--- config.mk ---
export PLATFORM = asap7
export DESIGN_NAME = vid_addr_scaler_seq_flat
export DESIGN_NICKNAME = d
export VERILOG_FILES = /design/src/rtl/vid_addr_scaler_seq_if.sv /design/src/rtl/vid_addr_scaler_seq.sv /design/src/flat_wrapper.sv
export SDC_FILE = /design/constraint.sdc
export NUM_CORES = 1
export LEC_CHECK = 0
export BUFFER_PORTS_ARGS = -buffer_cell BUFx2_ASAP7_75t_R
export CAP_MARGIN = 20
export CORE_MARGIN = 0.75
export CORE_UTILIZATION = 54
export CORNER = BC
export CTS_CLUSTER_DIAMETER = 25
export DETAILED_ROUTE_END_ITERATION = 10
export HOLD_SLACK_MARGIN = 15.0
export PLACE_DENSITY = 0.78
export SYNTH_ARGS = -nofsm -noshare
export SYNTH_HDL_FRONTEND = slang
export SYNTH_SLANG_ARGS = --single-unit
--- constraint.sdc ---
# times in ps, capacitances in fF
create_clock -name clk -period 277 [get_ports clk]
set_clock_uncertainty 20 [all_clocks]
set_input_delay 41.55 -clock clk [delete_from_list [all_inputs] [get_ports clk]]
set_output_delay 41.55 -clock clk [all_outputs]
set_load 1 [all_outputs]
--- src/rtl/vid_addr_scaler_seq_if.sv ---
// rtl/vid_addr_scaler_seq_if.sv - DTG coordinate inputs and world-map address outputs
// The DTG side drives the master modport; the scaler consumes the slave modport.
interface vid_addr_scaler_seq_if #(
  parameter int COORD_W    = 12,
  parameter int MAP_W_BITS = 7,
  parameter int MAP_H_BITS = 7
);
  logic                             pix_en;
  logic                             video_on;
  logic [COORD_W-1:0]               pixel_row;
  logic [COORD_W-1:0]               pixel_column;
  logic [MAP_H_BITS+MAP_W_BITS-1:0] vid_addr;
  logic                             addr_valid;
  logic                             sync_err;

  modport master (
    output pix_en, video_on, pixel_row, pixel_column,
    input  vid_addr, addr_valid, sync_err
  );

  modport slave (
    input  pix_en, video_on, pixel_row, pixel_column,
    output vid_addr, addr_valid, sync_err
  );
endinterface

--- src/rtl/vid_addr_scaler_seq.sv ---
// rtl/vid_addr_scaler_seq.sv - raster coordinate to world-map address scaler with sync tracking
// Map position follows the scan through sub-pixel counters, so no division is needed.
module vid_addr_scaler_seq #(
  parameter int COORD_W    = 12,
  parameter int MAP_W_BITS = 7,
  parameter int MAP_H_BITS = 7,
  parameter int SCALE_X    = 8,
  parameter int SCALE_Y    = 6,
  parameter int X_OFF      = 0,
  parameter int Y_OFF      = 0
) (
  input  logic                  clk,
  input  logic                  reset,
  vid_addr_scaler_seq_if.slave  bus
);
  localparam int CW1 = COORD_W + 1;
  localparam int SXW = (SCALE_X > 1) ? $clog2(SCALE_X) : 1;
  localparam int SYW = (SCALE_Y > 1) ? $clog2(SCALE_Y) : 1;

  // Window bounds carry one extra bit so the end coordinate cannot wrap.
  localparam logic [CW1-1:0] X_LO    = CW1'(X_OFF);
  localparam logic [CW1-1:0] X_HI    = CW1'(X_OFF + SCALE_X * (2 ** MAP_W_BITS) - 1);
  localparam logic [CW1-1:0] Y_LO    = CW1'(Y_OFF);
  localparam logic [CW1-1:0] Y_HI    = CW1'(Y_OFF + SCALE_Y * (2 ** MAP_H_BITS) - 1);
  localparam logic [SXW-1:0] SX_LAST = SXW'(SCALE_X - 1);
  localparam logic [SYW-1:0] SY_LAST = SYW'(SCALE_Y - 1);
  localparam logic [CW1-1:0] C_ONE   = CW1'(1);

  logic [COORD_W-1:0]    prev_col_q, prev_row_q;
  logic [SXW-1:0]        col_sub_q, col_sub_d;
  logic [SYW-1:0]        row_sub_q, row_sub_d;
  logic [MAP_W_BITS-1:0] map_col_q, map_col_d;
  logic [MAP_H_BITS-1:0] map_row_q, map_row_d;
  logic                  col_lock_q, col_lock_d;
  logic                  row_lock_q, row_lock_d;
  logic                  in_win_q, video_on_q, sync_err_q;
  logic [MAP_H_BITS+MAP_W_BITS-1:0] vid_addr_q;
  logic                  addr_valid_q;

  logic [CW1-1:0] col_x, row_x, prev_col_x, prev_row_x;
  logic           col_in, row_in, col_err, row_err, row_eval;

  assign col_x      = {1'b0, bus.pixel_column};
  assign row_x      = {1'b0, bus.pixel_row};
  assign prev_col_x = {1'b0, prev_col_q};
  assign prev_row_x = {1'b0, prev_row_q};
  assign col_in     = (col_x >= X_LO) && (col_x <= X_HI);
  assign row_in     = (row_x >= Y_LO) && (row_x <= Y_HI);
  assign row_eval   = (row_x != prev_row_x) || ((row_x == Y_LO) && !row_lock_q);

  always_comb begin
    col_sub_d  = col_sub_q;
    map_col_d  = map_col_q;
    col_lock_d = col_lock_q;
    col_err    = 1'b0;
    if (col_x == X_LO) begin
      col_sub_d  = '0;
      map_col_d  = '0;
      col_lock_d = 1'b1;
    end else if ((col_x == prev_col_x + C_ONE) && col_lock_q && col_in) begin
      if (col_sub_q == SX_LAST) begin
        col_sub_d = '0;
        map_col_d = map_col_q + MAP_W_BITS'(1);
      end else begin
        col_sub_d = col_sub_q + SXW'(1);
      end
    end else if ((col_x != prev_col_x) && col_in) begin
      col_lock_d = 1'b0;
      col_err    = 1'b1;
    end
  end

  // The row axis only moves on a row change, or to acquire lock on the first window row.
  always_comb begin
    row_sub_d  = row_sub_q;
    map_row_d  = map_row_q;
    row_lock_d = row_lock_q;
    row_err    = 1'b0;
    if (row_eval) begin
      if (row_x == Y_LO) begin
        row_sub_d  = '0;
        map_row_d  = '0;
        row_lock_d = 1'b1;
      end else if ((row_x == prev_row_x + C_ONE) && row_lock_q && row_in) begin
        if (row_sub_q == SY_LAST) begin
          row_sub_d = '0;
          map_row_d = map_row_q + MAP_H_BITS'(1);
        end else begin
          row_sub_d = row_sub_q + SYW'(1);
        end
      end else if ((row_x != prev_row_x) && row_in) begin
        row_lock_d = 1'b0;
        row_err    = 1'b1;
      end
    end
  end

  always_ff @(posedge clk) begin
    if (reset) begin
      prev_col_q   <= '1;
      prev_row_q   <= '1;
      col_sub_q    <= '0;
      row_sub_q    <= '0;
      map_col_q    <= '0;
      map_row_q    <= '0;
      col_lock_q   <= 1'b0;
      row_lock_q   <= 1'b0;
      in_win_q     <= 1'b0;
      video_on_q   <= 1'b0;
      sync_err_q   <= 1'b0;
      vid_addr_q   <= '0;
      addr_valid_q <= 1'b0;
    end else begin
      if (bus.pix_en) begin
        prev_col_q <= bus.pixel_column;
        prev_row_q <= bus.pixel_row;
        col_sub_q  <= col_sub_d;
        row_sub_q  <= row_sub_d;
        map_col_q  <= map_col_d;
        map_row_q  <= map_row_d;
        col_lock_q <= col_lock_d;
        row_lock_q <= row_lock_d;
        in_win_q   <= col_in & row_in;
        video_on_q <= bus.video_on;
        sync_err_q <= sync_err_q | col_err | row_err;
      end
      vid_addr_q   <= {map_row_q, map_col_q};
      addr_valid_q <= video_on_q & in_win_q & col_lock_q & row_lock_q;
    end
  end

  assign bus.vid_addr   = vid_addr_q;
  assign bus.addr_valid = addr_valid_q;
  assign bus.sync_err   = sync_err_q;
endmodule

--- src/flat_wrapper.sv ---
// flat-port wrapper written by rule: the top's interface ports become plain ports
module vid_addr_scaler_seq_flat 
#(
  parameter int COORD_W    = 12,
  parameter int MAP_W_BITS = 7,
  parameter int MAP_H_BITS = 7,
  parameter int SCALE_X    = 8,
  parameter int SCALE_Y    = 6,
  parameter int X_OFF      = 0,
  parameter int Y_OFF      = 0
)
  (clk, reset, bus_pix_en, bus_video_on, bus_pixel_row, bus_pixel_column, bus_vid_addr, bus_addr_valid, bus_sync_err);
  vid_addr_scaler_seq_if #(.COORD_W(COORD_W), .MAP_W_BITS(MAP_W_BITS), .MAP_H_BITS(MAP_H_BITS)) bus_i ();
  input  logic clk;
  input  logic reset;
  input wire logic [$bits(bus_i.pix_en)-1:0] bus_pix_en;
  input wire logic [$bits(bus_i.video_on)-1:0] bus_video_on;
  input wire logic [$bits(bus_i.pixel_row)-1:0] bus_pixel_row;
  input wire logic [$bits(bus_i.pixel_column)-1:0] bus_pixel_column;
  output wire logic [$bits(bus_i.vid_addr)-1:0] bus_vid_addr;
  output wire logic [$bits(bus_i.addr_valid)-1:0] bus_addr_valid;
  output wire logic [$bits(bus_i.sync_err)-1:0] bus_sync_err;
  assign bus_i.pix_en = bus_pix_en;
  assign bus_i.video_on = bus_video_on;
  assign bus_i.pixel_row = bus_pixel_row;
  assign bus_i.pixel_column = bus_pixel_column;
  assign bus_vid_addr = bus_i.vid_addr;
  assign bus_addr_valid = bus_i.addr_valid;
  assign bus_sync_err = bus_i.sync_err;
  vid_addr_scaler_seq #(.COORD_W(COORD_W), .MAP_W_BITS(MAP_W_BITS), .MAP_H_BITS(MAP_H_BITS), .SCALE_X(SCALE_X), .SCALE_Y(SCALE_Y), .X_OFF(X_OFF), .Y_OFF(Y_OFF)) u_core (.clk(clk), .reset(reset), .bus(bus_i));
endmodule
==> qor.txt, run 1 <==
Post-Syn Area: 58.2 sq um
Die W: 11.9 microns
slew of the pin with the lowest slew margin: 116 ps
Slew Limit Fails: 0
Mapped Avg Cell Area: 0.123 sq um
Clock Latency Late Sink: 48 ps
synth unique cells: 31
Final nets: 613
largest net degree at the start of global routing: 45
Worst Path Max Fanout: 5
CTS tree: built
area of the multi-input gates: 36.0 sq um
Adder-Cell Fraction of Synth Area: 0
achievable clock frequency: 3.59 GHz
Primary FF master, synth: DFFHQNx1
ANT cells: 0
GPL Wtd Cong: 0.528
worst hold start: bus_pixel_column[7]
status: finished, violations left
worst r2r src: u_core.prev_row_q[0]$_SDFFE_PP1P_
total number of vias: 4451
minimum clock period: 278 ps
post-route worst setup slack: -1.22 ps
# port buffers: 43
yosys warns: 1
root buffer cell: BUFx2
Min-Delay Path Depth: 4
Async SR Flop Fraction: 0
core area: 106 sq um
Setup TNS Final: -1.22 ps
Total Die Area: 141 sq um
flop2flop setup slack: -1 ps
final setup fails: 1
Pre-antenna DRT Iters: 3
max_slew headroom: 0.638
top-area cell type share of the netlist area: 0.321
vias in the first global route: 4220
XOR/XNOR share of the synthesized area: 0.102
P_leak: 47.8 nW
I/O pin cnt: 44
final period utilization: 1.00
Starting Density: 0.547
Power Dens Cells: 12200 mW/mm^2
mean routed wirelength per cell: 1.58 microns
top cell type by total area after synthesis: DFFHQNx1
Worst Setup Start Kind: flop
fillcell total: 556
failing checks: setup timing
max_cap viols: 0
post-route antenna net violation count: 0
sequential share of the synthesized area: 0.321
most common cell in the netlist: DFFHQNx1
Final Hold Fails: 0
synth cell count leaders: DFFHQNx1, INVx1, AO21x1, NAND2x1, OR2x2
synth top area cells: DFFHQNx1, XOR2x2, AO21x1
Clock transition at path regs: 27 ps
Net Count, Synth: 500
DRT iter0 DRCs: 147
height of the die: 11.9 microns
clk sinks: 64
required time of the critical path: 293 ps
GR Overflow Total: 0
Hold EP: u_core.prev_col_q[7]$_SDFFE_PP1P_
Syn Inst Count: 472
total power: 0.000864 W
Sequential Area: 18.7 sq um
DRC: 0
kind of critical path: flop to flop
Layout Area Growth over Synthesis: 21.3%
Crit. End Element: flop
post-synthesis register bit count: 64
largest family of logic cells by synthesized area: simple AND/OR/NAND/NOR gates
Critical Path AT: 294 ps
Rows: 38
Compound-Gate Fraction of Synth Area: 0.176
H-tree Lvls: 3
Hold/Removal Path Class: input port to flop
worst reg2reg path depth: 7
Total GRT Usage: 0.0976
CTS Buf Count: 9
Crit Reg-Reg Endpoint: u_core.map_row_q[2]$_SDFFE_PP0P_
peak supply drop: 5920 uV
share of cells above drive strength 1: 0.424
Clock Tree Buf Depth: 2
global-route wire length before repair: 1790 microns
Simple-Gate Fraction of Synth Area: 0.332
total routed wirelength: 1050 microns
dpl hpwl: 762 microns
vias per cell: 6.68
RSZ-0062 raised after global routing: true
[final cells by class]
class / instances / share of cell area
Multi-Input combinational cell: 337 / 0.510
Sequential cell: 64 / 0.265
Timing Repair Buffer: 123 / 0.136
Tap cell: 76 / 0.0314
Inverter: 50 / 0.0310
Clock buffer: 14 / 0.0248
Clock inverter: 2 / 0.00248
[cells in the final DEF (no fill, tap or decap), types with 10 or more instances in the layout]
cell type / count
INVx1: 50
OR3x1: 20
BUFx2: 94
BUFx3: 38
NAND2x1: 40
XNOR2x2: 13
AND3x1: 14
NOR2x1: 32
XOR2x2: 24
DFFHQNx1: 63
AND4x1: 10
OR5x1: 10
OA211x2: 10
AO21x1: 43
OR4x1: 22
OA21x2: 11
OR2x2: 36
[per-layer routing]
layer / track usage / up-vias / wire length [microns]
M7: 0 / - / 0
M6: 0 / 0 / 0
M5: 0.0267 / 0 / 22
M4: 0.0266 / 30 / 88
M3: 0.204 / 210 / 529
M2: 0.218 / 2374 / 410
M1: - / 1837 / -
[kinds of logic (layout without fill, tap and decap cells)]
group / count (synthesis) / in the layout
AO/OA/AOI/OAI: 94 / 95
XOR/XNOR: 37 / 37
buffers and inverters: 72 / 189
flip-flops: 64 / 64
AND/OR/NAND/NOR: 205 / 205
[worst max path at each step]
stage	end	start	slack, ps
6_report	u_core.map_row_q[2]$_SDFFE_PP0P_	u_core.prev_row_q[0]$_SDFFE_PP1P_	-1
5_1_grt	u_core.map_row_q[2]$_SDFFE_PP0P_	u_core.prev_row_q[0]$_SDFFE_PP1P_	-7
4_1_cts	u_core.row_sub_q[2]$_SDFFE_PP0P_	u_core.prev_row_q[2]$_SDFFE_PP1P_	0.3
3_5_place_dp	u_core.map_row_q[1]$_SDFFE_PP0P_	bus_pixel_row[2]	-8
3_3_place_gp	u_core.map_row_q[5]$_SDFFE_PP0P_	bus_pixel_row[7]	-4
2_1_floorplan	u_core.row_sub_q[1]$_SDFFE_PP0P_	u_core.prev_row_q[0]$_SDFFE_PP1P_	-17
[report_power, final]
| part | internal (W) | switching, W | total, W |
|---|---|---|---|
| logic | 0.000112 | 0.0000935 | 0.000206 |
| clock network | 0.000158 | 0.000138 | 0.000296 |
| registers | 0.000354 | 0.00000901 | 0.000363 |
| total | 0.000624 | 0.000240 | 0.000864 |
[what timing repair did]
action | 4_1_cts | 5_1_grt
endpoints found under the hold margin | 29 | 5
hold buffers | 36 | 5
gates cloned | 1 | 0
gates resized for setup | 0 | 4
endpoints found under the setup margin | 9 | 15
pin swaps | 2 | 13
setup buffers | 1 | 1
[metrics by stage]
stage / util / instances / setup slack, ps / hold slack (ps) / area, sq um
finish: 0.664 / 666 / -1.22 / 16.2 / 70.6
global route: 0.664 / 666 / -6.86 / 15.0 / 70.6
CTS: 0.657 / 660 / 0.325 / 15.1 / 69.9
detailed placement: 0.611 / 606 / -8.06 / 17.2 / 65.0
global placement: 0.611 / 606 / -3.99 / 17.3 / 65.0
floorplan: - / 472 / -17.0 / 16.0 / 58.2
[flip-flops by register name, summed over array words and instances (netlist names)]
register	flops
u_core.bus.sync_err	1
u_core.video_on_q	1
u_core.col_sub_q	3
u_core.map_col_q	7
u_core.bus.vid_addr	14
u_core.in_win_q	1
u_core.prev_row_q	12
u_core.row_sub_q	3
u_core.prev_col_q	12
u_core.bus.addr_valid	1
u_core.map_row_q	7
u_core.col_lock_q	1
u_core.row_lock_q	1
[worst max-delay path: stages (launching register included)]
cell and delay (ps):
DFFHQNx1 42, OR4x1 37, OA211x2 26, OR5x1 29, OR5x1 39, OA31x2 27
OR5x1 36, AOI21x1 9
Note: power is estimated with default switching activity, not from simulation.
==> run 2, diff against run 1 <==
Settings changed: RECOVER_POWER from default to 100.
==> qor.txt, run 2 (synthesis gave the netlist of run 1 again) <==
status: finished, violations left
failing checks: setup timing
Clock Tree Buf Depth: 2
dpl hpwl: 762 microns
Hold/Removal Path Class: input port to flop
Total GRT Usage: 0.0976
peak supply drop: 5920 uV
clk sinks: 64
Pre-antenna DRT Iters: 3
Starting Density: 0.547
final period utilization: 1.01
post-route worst setup slack: -1.53 ps
total routed wirelength: 1050 microns
# port buffers: 43
most frequent cells in the layout: BUFx2, DFFHQNx1, INVx1
global-route wire length before repair: 1790 microns
max_cap viols: 0
Crit. End Element: flop
core area: 106 sq um
kind of critical path: flop to flop
CTS Buf Count: 9
Worst Path Max Fanout: 5
DRT iter0 DRCs: 140
GR Overflow Total: 0
slew of the pin with the lowest slew margin: 114 ps
Total Die Area: 141 sq um
vias in the first global route: 4220
max reg flops: 14
crit path max-delay cell type: DFFHQNx1
final setup fails: 2
final std cells w/o fill: 666
Die W: 11.9 microns
fillcell total: 559
most used cell, CP: OR5x1
Setup WS pre-CTS: -8.06 ps
I/O pin cnt: 44
post-route antenna net violation count: 0
Placed Cells: 606
DRC: 0
CTS tree: built
ANT cells: 0
total number of vias: 4435
Final Hold Fails: 0
Layout Area Growth over Synthesis: 21.2%
Final nets: 613
Rows: 38
root buffer cell: BUFx2
Critical Path AT: 294 ps
P_leak: 47.7 nW
largest net degree at the start of global routing: 45
max_slew headroom: 0.644
Worst Setup Start Kind: flop
share of cells above drive strength 1: 0.420
Placed Area: 65.0 sq um
achievable clock frequency: 3.59 GHz
height of the die: 11.9 microns
vias per cell: 6.66
mean routed wirelength per cell: 1.58 microns
Slew Limit Fails: 0
Clock transition at path regs: 27 ps
GPL Wtd Cong: 0.528
Clock Latency Late Sink: 48 ps
RSZ-0062 raised after global routing: true
crit-path cells: OR4x1 -> OA211x2 -> OR5x1 -> OR5x1 -> OA31x2 -> OR5x1 -> AOI21x1
H-tree Lvls: 3
final instance area: 70.5 sq um
minimum clock period: 279 ps
crit-path max cell delay: 42 ps
most common cell after layout, fill and taps aside: BUFx2
required time of the critical path: 293 ps
Power Dens Cells: 12300 mW/mm^2
run 2: changes by cell type in the layout (fill, tap and decap cells not counted):
cell,before,now
NOR2x1,32,33
BUFx2,94,95
BUFx3,38,37
AND4x2,1,0
NOR2x2,2,1
AND4x1,10,11
run 2: stage by stage:
stage / utilization / TNS, ps / hold slack (ps) / power, W
after floorplan: - / -72.8 / 16.0 / 0.000529
after global placement: 0.611 / -23.2 / 17.3 / 0.000565
after detailed placement: 0.611 / -47.4 / 17.2 / 0.000567
after CTS: 0.657 / 0 / 15.1 / 0.000862
after global routing: 0.663 / -62.5 / 15.0 / 0.000886
final: 0.663 / -1.82 / 16.2 / 0.000864
run 2: path summary, 6_finish.rpt:
check,startpoint,endpoint,slack (ps),cells after the start
worst min register to register,u_core.map_row_q[6]$_SDFFE_PP0P_,u_core.bus.vid_addr[13]$_SDFF_PP0_,18,1
worst max register to register,u_core.prev_row_q[0]$_SDFFE_PP1P_,u_core.map_row_q[2]$_SDFFE_PP0P_,-2,7
worst min-delay path,bus_pixel_column[7],u_core.prev_col_q[7]$_SDFFE_PP1P_,16,4
worst max-delay path,u_core.prev_row_q[0]$_SDFFE_PP1P_,u_core.map_row_q[2]$_SDFFE_PP0P_,-2,7
run 2: power by group:
| part | switching (W) | internal (W) |
|---|---|---|
| clock | 0.000138 | 0.000158 |
| combinational | 0.0000934 | 0.000112 |
| sequential | 0.00000901 | 0.000354 |
| total | 0.000240 | 0.000624 |
run 2: area by class of cell:
| cell class | instances | area (sq um) | share of cell area |
|---|---|---|---|
| timing repair buffer | 123 | 9.58 | 0.136 |
| inverter | 50 | 2.19 | 0.0310 |
| clock inverter | 2 | 0.175 | 0.00248 |
| multi-input combinational | 337 | 35.9 | 0.510 |
| sequential | 64 | 18.7 | 0.265 |
| clock buffer | 14 | 1.75 | 0.0248 |
| tap | 76 | 2.22 | 0.0314 |
run 2: timing repair:
item / in CTS / in global routing
endpoints found under the hold margin: 29 / 5
resized for setup: 0 / 4
cloned: 1 / 0
setup endpoints to repair: 9 / 15
hold buffers: 36 / 5
pin swaps: 2 / 13
setup buffers: 1 / 1
run 2: critical path: cells and delay by family, from the launching register on:
family / cells / cell delay, ps
compound gates: 3 / 62
flops: 1 / 42
simple gates: 4 / 141
run 2: metal layers:
metal,up-vias,wire length (microns),track usage
M1,1837,-,-
M2,2363,412,0.218
M3,203,529,0.204
M4,32,85,0.0266
M5,0,22,0.0267
M6,0,0,0
M7,-,0,0
